[config.mk]
export PLATFORM = ihp-sg13g2
export DESIGN_NAME = serial_add_ctrl
export DESIGN_NICKNAME = d
export VERILOG_FILES = /design/src/rtl/serial_add_ctrl.sv
export SDC_FILE = /design/constraint.sdc
export NUM_CORES = 1
export LEC_CHECK = 0
export BUFFER_PORTS_ARGS = -buffer_cell sg13g2_buf_2
export CAP_MARGIN = 20
export CORE_MARGIN = 20
export CORE_UTILIZATION = 45
export DETAILED_ROUTE_END_ITERATION = 16
export GPL_TIMING_DRIVEN = 0
export HOLD_SLACK_MARGIN = 0.06
export PLACE_DENSITY_LB_ADDON = 0.25
export SLEW_MARGIN = 5
export SYNTH_ARGS = -nofsm -noshare
export SYNTH_HDL_FRONTEND = slang
export SYNTH_SLANG_ARGS = --single-unit
[constraint.sdc]
create_clock -name clk -period 2.6 [get_ports clk]
set_input_delay 0.39 -clock clk [delete_from_list [all_inputs] [get_ports clk]]
set_output_delay 0.39 -clock clk [all_outputs]
set_load 0.05 [all_outputs]
[src/rtl/serial_add_ctrl.sv]
// serial_add_ctrl: bit-serial add sequencer that drives an external full adder LSB-first.
module serial_add_ctrl #(
    parameter int WIDTH         = 8,
    parameter int SETTLE_CYCLES = 1
) (
    input  logic             clk,
    input  logic             rst_n,
    input  logic             start,
    input  logic [WIDTH-1:0] a_in,
    input  logic [WIDTH-1:0] b_in,
    input  logic             ci_in,
    output logic             busy,
    output logic             done,
    output logic [WIDTH-1:0] sum_out,
    output logic             co_out,
    output logic             fa_a,
    output logic             fa_b,
    output logic             fa_ci,
    input  logic             fa_sum,
    input  logic             fa_co
);
    localparam int BW = (WIDTH > 1) ? $clog2(WIDTH) : 1;

    typedef enum logic [1:0] {IDLE, SETTLE, SAMPLE, DONE} state_t;

    state_t           state_q, state_d;
    logic [WIDTH-1:0] a_sh_q, a_sh_d, b_sh_q, b_sh_d, sum_sh_q, sum_sh_d, sum_out_q, sum_out_d;
    logic             carry_q, carry_d, co_out_q, co_out_d;
    logic             fa_a_q, fa_a_d, fa_b_q, fa_b_d, fa_ci_q, fa_ci_d;
    logic [BW-1:0]    bit_cnt_q, bit_cnt_d;
    logic [3:0]       settle_cnt_q, settle_cnt_d;
    logic [WIDTH-1:0] sum_next;
    logic             last_bit;

    assign sum_next = {fa_sum, sum_sh_q[WIDTH-1:1]};
    assign last_bit = bit_cnt_q == BW'(WIDTH - 1);

    always_comb begin
        state_d      = state_q;
        a_sh_d       = a_sh_q;
        b_sh_d       = b_sh_q;
        sum_sh_d     = sum_sh_q;
        sum_out_d    = sum_out_q;
        carry_d      = carry_q;
        co_out_d     = co_out_q;
        fa_a_d       = fa_a_q;
        fa_b_d       = fa_b_q;
        fa_ci_d      = fa_ci_q;
        bit_cnt_d    = bit_cnt_q;
        settle_cnt_d = settle_cnt_q;
        case (state_q)
            IDLE: if (start) begin
                state_d      = SETTLE;
                a_sh_d       = a_in;
                b_sh_d       = b_in;
                carry_d      = ci_in;
                bit_cnt_d    = '0;
                settle_cnt_d = '0;
                fa_a_d       = a_in[0];
                fa_b_d       = b_in[0];
                fa_ci_d      = ci_in;
            end
            SETTLE: begin
                state_d      = (settle_cnt_q == 4'(SETTLE_CYCLES - 1)) ? SAMPLE : SETTLE;
                settle_cnt_d = (settle_cnt_q == 4'(SETTLE_CYCLES - 1)) ? 4'd0 : settle_cnt_q + 4'd1;
            end
            SAMPLE: begin
                sum_sh_d  = sum_next;
                carry_d   = fa_co;
                a_sh_d    = a_sh_q >> 1;
                b_sh_d    = b_sh_q >> 1;
                bit_cnt_d = last_bit ? '0 : bit_cnt_q + BW'(1);
                // fa_* are preloaded with the next bit so they stay stable over its whole window
                if (last_bit) begin
                    state_d   = DONE;
                    sum_out_d = sum_next;
                    co_out_d  = fa_co;
                    fa_a_d    = 1'b0;
                    fa_b_d    = 1'b0;
                    fa_ci_d   = 1'b0;
                end else begin
                    state_d = SETTLE;
                    fa_a_d  = a_sh_q[1];
                    fa_b_d  = b_sh_q[1];
                    fa_ci_d = fa_co;
                end
            end
            default: state_d = IDLE;
        endcase
    end

    always_ff @(posedge clk or negedge rst_n) begin
        if (!rst_n) begin
            state_q      <= IDLE;
            a_sh_q       <= '0;
            b_sh_q       <= '0;
            sum_sh_q     <= '0;
            sum_out_q    <= '0;
            carry_q      <= 1'b0;
            co_out_q     <= 1'b0;
            fa_a_q       <= 1'b0;
            fa_b_q       <= 1'b0;
            fa_ci_q      <= 1'b0;
            bit_cnt_q    <= '0;
            settle_cnt_q <= '0;
        end else begin
            state_q      <= state_d;
            a_sh_q       <= a_sh_d;
            b_sh_q       <= b_sh_d;
            sum_sh_q     <= sum_sh_d;
            sum_out_q    <= sum_out_d;
            carry_q      <= carry_d;
            co_out_q     <= co_out_d;
            fa_a_q       <= fa_a_d;
            fa_b_q       <= fa_b_d;
            fa_ci_q      <= fa_ci_d;
            bit_cnt_q    <= bit_cnt_d;
            settle_cnt_q <= settle_cnt_d;
        end
    end

    assign busy    = (state_q == SETTLE) || (state_q == SAMPLE);
    assign done    = state_q == DONE;
    assign sum_out = sum_out_q;
    assign co_out  = co_out_q;
    assign fa_a    = fa_a_q;
    assign fa_b    = fa_b_q;
    assign fa_ci   = fa_ci_q;
endmodule

# After elaboration in Yosys (flattened, before gate mapping)
# Cells that the tools add are included.
[op_classes]
n_eq_ne = 5
n_reduce_logical = 8
addsub = 2
n_mux = 23
[op_table]
columns = ["cell", "count"]
rows = [
  ["8-bit one-hot mux with 2 select lines", 2],
  ["8-bit two-way mux", 2],
  ["4-bit two-way mux", 2],
  ["4-bit one-hot mux with 2 select lines", 1],
  ["1-bit two-way mux", 6],
  ["2-bit two-way mux", 3],
  ["3-bit two-way mux", 2],
  ["1-bit one-hot mux with 2 select lines", 3],
  ["2-bit one-hot mux with 3 select lines", 1],
  ["3-bit one-hot mux with 2 select lines", 1],
  ["2-bit AND reduction", 3],
  ["4-bit by 1-bit adder with 4-bit output, second input constant", 1],
  ["2-bit == test, second input constant", 2],
  ["4-bit logical NOT", 1],
  ["2-bit nonzero test", 2],
  ["3-bit by 1-bit adder with 3-bit output, second input constant", 1],
  ["3-bit == test, second input constant", 1],
  ["2-bit by 1-bit == test with 1-bit output, second input constant", 1],
  ["2-bit logical NOT", 1],
  ["2-bit inequality test, second input constant", 1],
  ["1-bit logical OR", 1],
]
[totals]
reg_bits = 45
output_inout_bits = 14
wordCells = 49

# Longest topological paths before layout
# Gate-level depths: netlist (run 1).
[logic_depth]
ltp_word = 3
mapped_depth = 6
mapped_depth_nobuf = 4

# Worst setup path before layout (run 1)
# No wires, ideal clock.
[synth_path]
kind = "register -> output"
start = "reg state_q[0]"
end = "out busy"
stages_incl_launch_ff = 4
n_path_buf = 1
path_slack_ns = 1.528
arrival_ns = 0.682
path_cell_list = "dfrbpq_1 -> nand2b_2 -> buf_4 -> nand2_1"
[synth_via]
elab_chain_len = 2
[synth_rtl]
columns = ["item", "line", "source"]
rows = [
  ["start: declaration", "26", "state_t state_q, state_d;"],
  ["start signal: assignment", "107", "state_q <= state_d;"],
  ["2-bit by 1-bit == test with 1-bit output or 2-bit == test (tied branches)", "122", "assign busy = (state_q == SETTLE) || (state_q == SAMPLE);"],
  ["1-bit logical OR (*)", "122", ""],
  ["end: declaration", "12", "output logic busy,"],
]
# Mark *: on every way between the ends. The rest lies on a longest branch, timed or not.

# Worst setup path in the final report (run 1)
# Ends and elaborated chain as after synthesis.

==> results, run 1 <==
- The run finished with clean final reports.
- For this design the top-level I/O count stands at 36.
- For the worst setup path, the data required time is 2.21 ns.
- The multi-input combinational cells in the finished layout cover a total of 1270 um2.
- The area taken by flip-flops and latches is 2060 um2.
- After the flow finishes, the layout carries non-filler instances totaling 212.
- The initial core utilization is 47.8%.
- The warning count from the yosys run is 1.
- The cell sitting at the root of the clock tree is a sg13g2_buf_4.
- Setup repair after global routing left no endpoint under its margin.
- Counting the fill cells in the layout gives 409.
- The slew at the pin with the worst max-slew slack is 0.280 ns.
- The number of antenna violations at the first check in global routing was 0.
- Dividing the detail-routed wire length by the instance count gives 27.4 um.
- The final wirelength is 5.81 mm.
- The core area is 7260 um2.
- The post-CTS clock slew at the launch and capture registers of the worst setup and hold paths is 0.05 ns.
- The first-pass GRT wire length is 9.30 mm.
- The worst hold path begins at a_sh_q[1].
- Synthesis inferred 42 register bits.
- In this run the worst setup path begins at state_q[0].
- The total of endpoints with negative setup slack in the final report is 0.
- The source of the worst register-to-register timing path is state_q[1].
- The classification of the worst-slack hold path is register to register.
- The final net count is 230.
- The library cell used most frequently in the layout, excluding fill and tap cells, is sg13g2_mux2_1.
- IR analysis of the VDD net gives a maximum drop of 3930 uV.
- On the final layout, the worst clock skew is 0.00318 ns.
- Data on the critical path arrives at its endpoint at 1.15 ns.
- The die is 128 um tall.
- Cells with a size suffix above 1 make up 24.5% of the layout.
- The total of cells resized after clock tree synthesis is 0.
- The count of nets left with antenna violations once routing finished came out at 0.
- The critical path launch point type is a register.
- The library cells used most frequently in the layout, excluding fill and tap cells, are 45 x sg13g2_mux2_1, 42 x sg13g2_dfrbpq_1, 35 x sg13g2_buf_2, 15 x sg13g2_buf_1, 13 x sg13g2_buf_4.
- The largest individual stage delay along the critical path comes from the cell sg13g2_dfrbpq_1.
- The number of iterations in the first detailed-routing pass is 4.
- The first routing iteration left 54 violations.
- After synthesis, the largest area contributor takes up 59.3% of total cell area.
- The cell row count is 22.
- For this run the aggregate overflow at the end of global routing stands at 0.
- The number of hold buffers added after CTS was 0.
- The worst setup path is of the register to output pin kind.
- The number of max-fanout violations in the final report is 0.
- The type of element capturing the critical path is an output pin.
- By area the synthesized netlist is led by sg13g2_dfrbpq_1 59%, sg13g2_mux2_1 24%, sg13g2_o21ai_1 2.4%.
- The number of global-route vias before repair is 1,424.
- Along the worst path, the maximum fanout reaches 8.
- The relative slew slack is 88.8%.
- Adding up every negative setup slack in the final design gives 0 ns.
- The number of buffers inserted to repair setup after CTS is 0.
- Of the synthesized area, sequential elements account for 59.3%.
- The cell count of the worst hold path is 1.
- The final weighted congestion of routability-driven global placement is 0.478.
- Timing would allow up to 651 MHz.
- Detailed routing inserted a total of 1,261 vias.
- The die span in x is 128 um.
- The source-to-sink clock delay at the later pin of the worst-skew pair is 0.23 ns.
- Across all setup checks in the final design, the least slack found is 1.06 ns.
- The number of antenna cells inserted is 0.
- In this run the static leakage power is 223 nW.
- The final max-slew violation count is 0.
- Each instance of the synthesized netlist takes up on average 23.5 um2.
- The global-route usage over all layers is 5.41%.
- In the synthesized netlist, the number of instances is 148.
- Walking the worst path, the cells encountered are nand2b_2, buf_4, buf_1, nand2_1, buf_2.
- The count of port buffers added during placement is 35.
- For this run, design rule violations remaining after detail routing come to 0.
- The worst-case setup slack after placement is 1.01 ns.
- Hold is met by 0.315 ns.
- The largest single stage delay on the critical path is 0.22 ns.
- The number of sinks handled by clock tree synthesis is 42.
- The number of CTS-inserted buffers is 9.
- The logic depth of the worst register-to-register path is 6.
- In the finished design, the share of the clock period the worst path needs comes to 59.1%.
- The worst path in the final design needs a cycle of 1.54 ns, including I/O delays and setup.
- The completed layout was analyzed and its total power is 2.27 mW.
- In this run, placement finished with an instance count of 197.
- The clock tree from TritonCTS is done.
- Entering global routing, the biggest net connects 9 pins.
- The vias per cell is 5.95.
- The area of the die is 16,300 um2.
- Detailed placement ended at an HPWL of 4.52 mm.
- The number of buffers on the longest clock path is 2.
- The post-synthesis instance area is 3470 um2.
- The H-tree depth is 3.
- The number of maximum-capacitance violations is 0.
- Synthesis instantiated 20 different standard cells from the library.
- The largest total area in the synthesized netlist belongs to sg13g2_dfrbpq_1.
- For this design the ratio of total power to cell area is 560 nW/um2.
- The total nets after synthesis is 170.
- The total count of hold-check failures in the final report is 0.
- The count of inserted tapcells is 0.
- The layout overhead on the synthesized area is 16.8%.
-- through the flow --
| stage | utilization (%) | area (um2) |
|---|---|---|
| after floorplan | - | 3470 |
| after global placement | 52.2 | 3790 |
| after detailed placement | 53.6 | 3890 |
| after CTS | 55.8 | 4060 |
| after global routing | 55.8 | 4060 |
| final | 55.8 | 4060 |
-- cell families (layout without fill, tap and decap cells) --
logic type / after synthesis / after routing / share of synthesized area [%]
multiplexers: 45 / 45 / 23.5
AO/OA/AOI/OAI: 21 / 21 / 6.26
flip-flops: 42 / 42 / 59.3
buffers and inverters: 13 / 77 / 4.18
AND/OR/NAND/NOR: 27 / 27 / 6.79
-- synthesized netlist by cell type (all sizes together) --
library cell  count
dfrbpq           42
nand2             7
a21oi             2
nor3              2
and2              2
nand3             3
a22oi             5
buf               7
a21o              5
nor4              1
nor2              4
mux2             45
inv               6
o21ai             9
nor2b             4
nand2b            4
-- final timing paths --
| check | to | slack [ns] |
|---|---|---|
| worst max-delay path | busy | 1.06 |
| max in group asynchronous | a_sh_q[3] | 1.60 |
| worst min register to register | fa_a | 0.32 |
| min in group asynchronous | sum_sh_q[2] | 0.44 |
| worst min-delay path | fa_a | 0.32 |
| worst max register to register | a_sh_q[5] | 1.24 |
-- routing by layer --
metal	track usage (%)	wire length (um)	up-vias
Metal1	-	-	684
Metal2	14.0	3120	560
Metal3	8.23	2580	17
Metal4	0.146	115	0
Metal5	0	0	-
-- worst max-delay path, delay by kind of cell (launching register included) --
family | cells | cell delay, ns
and+or+nand+nor | 2 | 0.25
DFF | 1 | 0.22
buffers and inverters | 3 | 0.46
-- flip-flops by register name (all words and copies together), names as in the netlist, 2 cells and up --
name,count
a_sh_q,7
sum_sh_q,7
settle_cnt_q,4
b_sh_q,7
bit_cnt_q,3
sum_out,8
state_q,2
-- layout make-up --
cell class                      instances  area share [%]
Timing Repair Buffer                   49            10.3
Buffer                                  7            2.77
Clock buffer                            9            3.22
Multi-Input combinational cell         93            31.3
Clock inverter                          6           0.805
Inverter                                6           0.805
Sequential cell                        42            50.7
-- where the power goes --
part / internal, mW / switching (mW) / total (mW)
sequential: 1.19 / 0.0906 / 1.28
combinational: 0.389 / 0.317 / 0.706
clock: 0.134 / 0.147 / 0.282
total: 1.72 / 0.555 / 2.27
No activity file was read; power rests on OpenSTA's default activity.
==> run 2: changes to the inputs <==
==> constraint.sdc (replaced) <==
create_clock -name clk -period 1.3 [get_ports clk]
set_input_delay 0.195 -clock clk [delete_from_list [all_inputs] [get_ports clk]]
set_output_delay 0.195 -clock clk [all_outputs]
set_load 0.05 [all_outputs]
==> results, run 2 (synthesis results as in run 1) <==
- The largest voltage drop on the vdd net is 7880 uV (was 3930 uV).
- The total via count in the routed design is 1,271 (was 1,261).
- The total count of hold-check failures in the final report came to 0 (unchanged).
- The first-pass GRT wire length is 9.32 mm (was 9.30 mm).
- The count of inserted tapcells was 0 (unchanged).
- The buffer cell driving the clock tree root is sg13g2_buf_4 (unchanged).
- The sum of Metal4 wire segment lengths after detailed routing came to 126 um (was 115 um).
- The pin count of the biggest net entering global routing is 9 (unchanged).
- The number of hold buffers added after CTS is 0 (unchanged).
- The die span in x is 128 um (unchanged).
- The post-placement cell count came to 197 (unchanged).
- The logic depth of the worst register-to-register path is 6 (unchanged).
- The critical path launch point type is a register (unchanged).
- Commonest non-fill, non-tap cells in the layout: 45 x sg13g2_mux2_1, 42 x sg13g2_dfrbpq_1, 37 x sg13g2_buf_2, 15 x sg13g2_buf_4 (was 45 x sg13g2_mux2_1, 42 x sg13g2_dfrbpq_1, 35 x sg13g2_buf_2, 15 x sg13g2_buf_1, 13 x sg13g2_buf_4).
- The H-tree depth came to 3 (unchanged).
- The antenna violation net count after detailed routing is 0 (unchanged).
- The register-to-register setup slack was 0.13 ns (was 1.24 ns).
- The worst-case clock skew was 0.00320 ns (was 0.00318 ns).
- The number of antenna cells inserted is 0 (unchanged).
- The arrival time at the worst endpoint is 1.00 ns (was 1.15 ns).
- The multi-input combinational cell area was 1270 um2 (unchanged).
- The Metal3 wirelength from detailed routing is 2.59 mm (was 2.58 mm).
- The final net count is 231 (was 230).
- The number of flip-flops in the largest register is 8 (unchanged).
- The global-route usage over all layers is 5.42% (was 5.41%).
- The final max-slew violation count is 0 (unchanged).
- The cell count of the worst hold path was 2 (was 1).
- The total negative slack for setup checks came to 0 ns (unchanged).
- The DRC violation count after routing was 0 (unchanged).
- The most common cell after layout, fill and taps aside is sg13g2_mux2_1 (unchanged).
- The area taken by flip-flops and latches was 2060 um2 (unchanged).
- The worst min-delay path startpoint is fa_co (was a_sh_q[1]).
- The proportion of layout cells with a drive suffix above 1 is 26.3% (was 24.5%).
- The total non-filler cell area in the finished layout is 4080 um2 (was 4060 um2).
- The chip height came to 128 um (unchanged).
- The final-layout worst hold slack was 0.161 ns (was 0.315 ns).
- The endpoint of the worst hold path is fa_ci (was fa_a).
- The classification of the worst-slack hold path was input pin to register (was register to register).
- For the finished layout, the period the worst path requires is 1.20 ns.
- Run status: complete, no violations (unchanged).
- The total power divided by cell area is 1120 nW/um2 (was 560 nW/um2).
- The total placed instance area came to 3890 um2 (unchanged).
- The number of fill cells in the layout was 412 (was 409).
- The final weighted congestion of routability-driven global placement is 0.478 (unchanged).
- The clock tree from TritonCTS is done (unchanged).
- The relative slew slack is 89.1% (was 88.8%).
- The number of antenna violations at the first check in global routing is 0 (unchanged).
- The number of buffers on the longest clock path came to 2 (unchanged).
- The number of max-fanout violations in the final report is 0 (unchanged).
- The post-CTS clock slew at the launch and capture registers of the worst setup and hold paths is 0.05 ns (about the same).
- The detailed router's first-iteration violation count is 52 (was 54).
- The core area came to 7260 um2 (unchanged).
- The initial core utilization is 47.8% (unchanged).
- The worst-path maximum fanout is 8 (unchanged).
- The number of sinks handled by clock tree synthesis is 42 (unchanged).
- The required time at the worst-slack endpoint came to 1.11 ns (was 2.21 ns).
- The slew at the pin with the worst max-slew slack is 0.272 ns (was 0.280 ns).
- The wire length per cell was 27.5 um (was 27.4 um).
- The highest attainable clock frequency is 835 MHz.
- The number of top-level pins came to 36 (unchanged).
- The vias per cell is 5.97 (was 5.95).
- The detailed-placement wirelength estimate is 4.52 mm (unchanged).
- The count of port buffers added during placement is 35 (unchanged).
- The cell row count is 22 (unchanged).
- The post-route core utilization came to 56.2% (was 55.8%).
- The portion of the clock cycle consumed by the worst path in the final layout is 92.2%.
- The layout overhead on the synthesized area is 17.5% (was 16.8%).
- The number of maximum-capacitance violations is 0 (unchanged).
- The final wirelength is 5.86 mm (was 5.81 mm).
- The number of global-route vias before repair is 1,427 (was 1,424).
- The startpoint-to-endpoint class of the critical path is register to output pin (unchanged).
- The leftover overflow at the end of global routing is 0 (unchanged).
- The Metal2 wire length is 3.15 mm (was 3.12 mm).
- The number of CTS-inserted buffers was 9 (unchanged).
- The type of element capturing the critical path was an output pin (unchanged).
- The endpoint of the worst register-to-register path is a_sh_q[5] (unchanged).
- The area of the die is 16,300 um2 (unchanged).
- The number of standard cells in the layout, taps in and fillers out was 213 (was 212).
- RSZ-0062 raised after global routing: false (unchanged).
- The source-to-sink clock delay at the later pin of the worst-skew pair is 0.23 ns (about the same).
- The number of iterations in the first detailed-routing pass came to 4 (unchanged).
- The total of endpoints with negative setup slack in the final report was 0 (unchanged).
- The source of the worst register-to-register timing path was state_q[1] (unchanged).
- The leakage power summed over all cells is 221 nW (was 223 nW).
-- run 2: cell count changes in the layout (fill, tap and decap cells not counted), sizes merged --
cell / delta
buf: +1
-- run 2: through the flow --
stage               setup WS [ns]  total power [mW]
detailed placement        -0.0983              4.01
global route              0.00645              4.80
finish                      0.102              4.58
CTS                        0.0210              4.59
floorplan                   0.423              3.65
global placement            0.361              3.91
-- run 2: metal layers --
metal	up-vias	global-route usage, %	share of wire (%)
Metal5	-	0	0
Metal4	0	0.146	2.1
Metal3	12	8.28	44
Metal2	574	14.0	54
Metal1	685	-	-
-- run 2: power by group --
part           switching [mW]  total, mW  internal [mW]
Combinational           0.639       1.45          0.808
Clock                   0.296      0.564          0.268
Sequential              0.181       2.57           2.39
Total                    1.12       4.58           3.46
-- run 2: repair_timing --
action / in CTS / in global routing
resized for setup: 2 / 4
hold endpoints to repair: 0 / 0
endpoints found under the setup margin: 8 / 8
setup buffers: 1 / 0
-- run 2: worst max-delay path by stage --
stage	startpoint	endpoint	slack, ns	depth (start not counted)
finish	state_q[0]	busy	0.10	5
global route	state_q[1]	done	0.006	4
CTS	state_q[1]	done	0.02	4
detailed placement	start	a_sh_q[5]	-0.1	7
global placement	rst_n	b_sh_q[3]	0.36	1
floorplan	state_q[0]	busy	0.42	3
-- run 2: layout make-up --
type / count / area share, %
sequential: 42 / 50.4
multi-input combinational: 93 / 31.1
timing repair buffer: 50 / 10.9
clock buffer: 9 / 3.20
buffer: 7 / 2.76
clock inverter: 6 / 0.800
inverter: 6 / 0.800
-- run 2: worst max-delay path, cell delays in order (launching register included) --
cell	delay [ns]
sg13g2_dfrbpq_1	0.21
sg13g2_nand2b_2	0.14
sg13g2_buf_4	0.12
sg13g2_buf_4	0.12
sg13g2_nand2_1	0.07
sg13g2_buf_4	0.12
==> run 3: changes to the inputs <==
--- a/config.mk
+++ b/config.mk
@@ -13,6 +13,7 @@
 export GPL_TIMING_DRIVEN = 0
 export HOLD_SLACK_MARGIN = 0.06
 export PLACE_DENSITY_LB_ADDON = 0.25
+export SETUP_SLACK_MARGIN = 0.2
 export SLEW_MARGIN = 5
 export SYNTH_ARGS = -nofsm -noshare
 export SYNTH_HDL_FRONTEND = slang
==> results, run 3 (synthesis results as in run 1) <==
- Run status: complete, no violations (unchanged).
- The Metal2 global-route usage is 14.2% (was 14.0%).
- The number of max-fanout violations in the final report is 0 (unchanged).
- The number of CTS-inserted buffers is 9 (unchanged).
- The minimum clock period is 1.06 ns (was 1.20 ns).
- The number of antenna violations at the first check in global routing is 0 (unchanged).
- The register-to-register setup slack is 0.26 ns (was 0.13 ns).
- The clock network fraction of total power was 11.8% (was 12.3%).
- The final-layout worst hold slack was 0.163 ns (was 0.161 ns).
- The pin count of the biggest net entering global routing is 9 (unchanged).
- The H-tree depth is 3 (unchanged).
- The maximum cell stage delay along the critical path is 0.20 ns (was 0.21 ns).
- The clock tree from TritonCTS is done (unchanged).
- The final wirelength is 5.95 mm (was 5.86 mm).
- The number of flip-flops in the largest register was 8 (unchanged).
- Commonest non-fill, non-tap cells in the layout: 45 x sg13g2_mux2_1, 40 x sg13g2_dfrbpq_1, 36 x sg13g2_buf_2, 16 x sg13g2_buf_4 (was 45 x sg13g2_mux2_1, 42 x sg13g2_dfrbpq_1, 37 x sg13g2_buf_2, 15 x sg13g2_buf_4).
- The count of inserted tapcells is 0 (unchanged).
- The detailed-placement wirelength estimate was 4.52 mm (unchanged).
- The source of the worst register-to-register timing path is state_q[0] (was state_q[1]).
- The switching share of power is 24.1% (was 24.4%).
- The post-CTS clock slew at the launch and capture registers of the worst setup and hold paths is 0.05 ns (about the same).
- The worst-path maximum fanout is 8 (unchanged).
- The switching component of the power is 1.16 mW (was 1.12 mW).
- The count of port buffers added during placement is 35 (unchanged).
- The endpoint of the worst register-to-register path is b_sh_q[5] (was a_sh_q[5]).
- The total count of hold-check failures in the final report is 0 (unchanged).
- The number of buffers on the longest clock path is 2 (unchanged).
- The total of endpoints with negative setup slack in the final report is 0 (unchanged).
- The wire length per cell came to 27.3 um (was 27.5 um).
- The global-route usage over all layers is 5.48% (was 5.42%).
- The antenna violation net count after detailed routing came to 0 (unchanged).
- The source-to-sink clock delay at the later pin of the worst-skew pair is 0.23 ns (about the same).
- Chain of cells forming the critical path: nand2b_2, buf_8, buf_16, nand2_2, buf_8 (was nand2b_2, buf_4, buf_4, nand2_1, buf_4).
- The leakage power summed over all cells came to 215 nW (was 221 nW).
- The classification of the worst-slack hold path is input pin to register (unchanged).
- The internal power summed over all cells came to 3.65 mW (was 3.46 mW).
- The critical path launch point type is a register (unchanged).
- The relative slew slack is 89.3% (was 89.1%).
- The portion of the clock cycle consumed by the worst path in the final layout was 81.6% (was 92.2%).
- The chip height is 128 um (unchanged).
- The worst min-delay path startpoint is fa_co (unchanged).
- The vias per cell is 5.89 (was 5.97).
- The cell row count came to 22 (unchanged).
- The logic gate share of total power is 34.8% (was 31.6%).
- The largest voltage drop on the vdd net came to 6270 uV (was 7880 uV).
- The final net count is 236 (was 231).
- The initial core utilization is 47.8% (unchanged).
- The die span in x is 128 um (unchanged).
- The logic depth of the worst register-to-register path came to 6 (unchanged).
- The cell count of the worst hold path came to 2 (unchanged).
- The layer with the highest usage after global routing is Metal2 (unchanged).
- The total power divided by cell area was 1140 nW/um2 (was 1120 nW/um2).
- The first-pass GRT wire length is 9.45 mm (was 9.32 mm).
- The area taken by flip-flops and latches is 2060 um2 (about the same).
- The type of element capturing the critical path is an output pin (unchanged).
- The number of iterations in the first detailed-routing pass is 3 (was 4).
- The core area came to 7260 um2 (unchanged).
- The routing usage on Metal4 is 0.146% (unchanged).
- The sequential share of power is 53.5% (was 56.1%).
- The startpoint-to-endpoint class of the critical path is register to output pin (unchanged).
- The endpoint of the worst hold path is fa_ci (unchanged).
- The number of global-route vias before repair is 1,442 (was 1,427).
- The buffer cell driving the clock tree root is sg13g2_buf_4 (unchanged).
- The number of top-level pins is 36 (unchanged).
- The total via count in the routed design came to 1,284 (was 1,271).
- The slowest cell on the critical path is sg13g2_dfrbpq_2 (was sg13g2_dfrbpq_1).
- The overall power consumption is 4.82 mW (was 4.58 mW).
- RSZ-0062 raised after global routing: true (was false).
- The multi-input combinational cell area is 1270 um2 (about the same).
- The DRC violation count after routing is 0 (unchanged).
- The layout overhead on the synthesized area is 21.9% (was 17.5%).
- The leftover overflow at the end of global routing is 0 (unchanged).
- The slew at the pin with the worst max-slew slack came to 0.269 ns (was 0.272 ns).
- The proportion of layout cells with a drive suffix above 1 is 29.4% (was 26.3%).
- The highest attainable clock frequency is 943 MHz (was 835 MHz).
- The Metal3 global-route usage is 8.37% (was 8.28%).
- The required time at the worst-slack endpoint is 1.11 ns (about the same).
- The number of sinks handled by clock tree synthesis is 42 (unchanged).
- The area of the die was 16,300 um2 (unchanged).
- The number of fill cells in the layout was 403 (was 412).
- The cell repeated most along the worst path is sg13g2_buf_8 (was sg13g2_buf_4).
- The detailed router's first-iteration violation count is 39 (was 52).
- The number of antenna cells inserted is 0 (unchanged).
- The number of maximum-capacitance violations is 0 (unchanged).
- The worst-case clock skew was 0.00604 ns (was 0.00320 ns).
- The final weighted congestion of routability-driven global placement is 0.478 (unchanged).
- The final max-slew violation count is 0 (unchanged).
- The arrival time at the worst endpoint is 0.87 ns (was 1.00 ns).
- The most common cell after layout, fill and taps aside is sg13g2_mux2_1 (unchanged).
==> run 3: changes by cell type in the layout (fill, tap and decap cells not counted), sizes merged <==
cell / delta
buf: +5
==> run 3: what timing repair did <==
| action | 4_1_cts | 5_1_grt |
|---|---|---|
| cloned | 0 | 0 |
| resized for setup | 18 | 7 |
| pin swaps | 0 | 0 |
| setup buffers | 4 | 2 |
| hold buffers | 0 | 0 |
| setup endpoints to repair | 16 | 13 |
==> run 3: final cells by class <==
type | instances | share of cell area [%]
sequential | 42 | 48.7
multi-input combinational | 93 | 30.1
timing repair buffer | 55 | 13.7
clock buffer | 9 | 3.09
buffer | 7 | 2.91
clock inverter | 6 | 0.772
inverter | 6 | 0.772
==> run 3: worst max path at each step <==
| stage | startpoint | to | slack [ns] | cells after the start |
|---|---|---|---|---|
| 2_1_floorplan | state_q[0] | busy | 0.42 | 3 |
| 4_1_cts | state_q[1] | done | 0.20 | 4 |
| 3_3_place_gp | rst_n | b_sh_q[3] | 0.36 | 1 |
| 3_5_place_dp | start | a_sh_q[5] | -0.1 | 7 |
| 6_report | state_q[0] | busy | 0.24 | 5 |
| 5_1_grt | state_q[1] | done | 0.18 | 4 |
==> run 3: power groups by stage <==
| stage | Sequential [mW] | Clock, mW | Combinational [mW] |
|---|---|---|---|
| floorplan | 2.65 | 0 | 0.992 |
| global placement | 2.58 | 0 | 1.33 |
| detailed placement | 2.60 | 0 | 1.42 |
| CTS | 2.58 | 0.585 | 1.57 |
| global route | 2.62 | 0.637 | 1.79 |
| finish | 2.58 | 0.567 | 1.67 |
==> run 3: critical path, delay by kind of cell, from the launching register on <==
| family | cells | cell delay [ns] |
|---|---|---|
| buf+inv | 3 | 0.26 |
| flops | 1 | 0.20 |
| simple gates | 2 | 0.17 |
==> run 3: through the flow <==
step                      setup TNS (ns)  instance area (um2)  instances  util, %  setup WS [ns]
after floorplan                        0                 3470        148        -          0.423
after global placement                 0                 3790        183     52.2          0.361
after detailed placement          -0.567                 3890        197     53.6        -0.0983
after CTS                              0                 4160        216     57.2          0.200
after global routing                   0                 4230        218     58.3          0.179
final                                  0                 4230        218     58.3          0.239
==> run 3: metal layers <==
layer	vias to the layer above	routed length [um]
Metal1	694	-
Metal2	580	3230
Metal3	10	2610
Metal4	0	107
Metal5	-	0
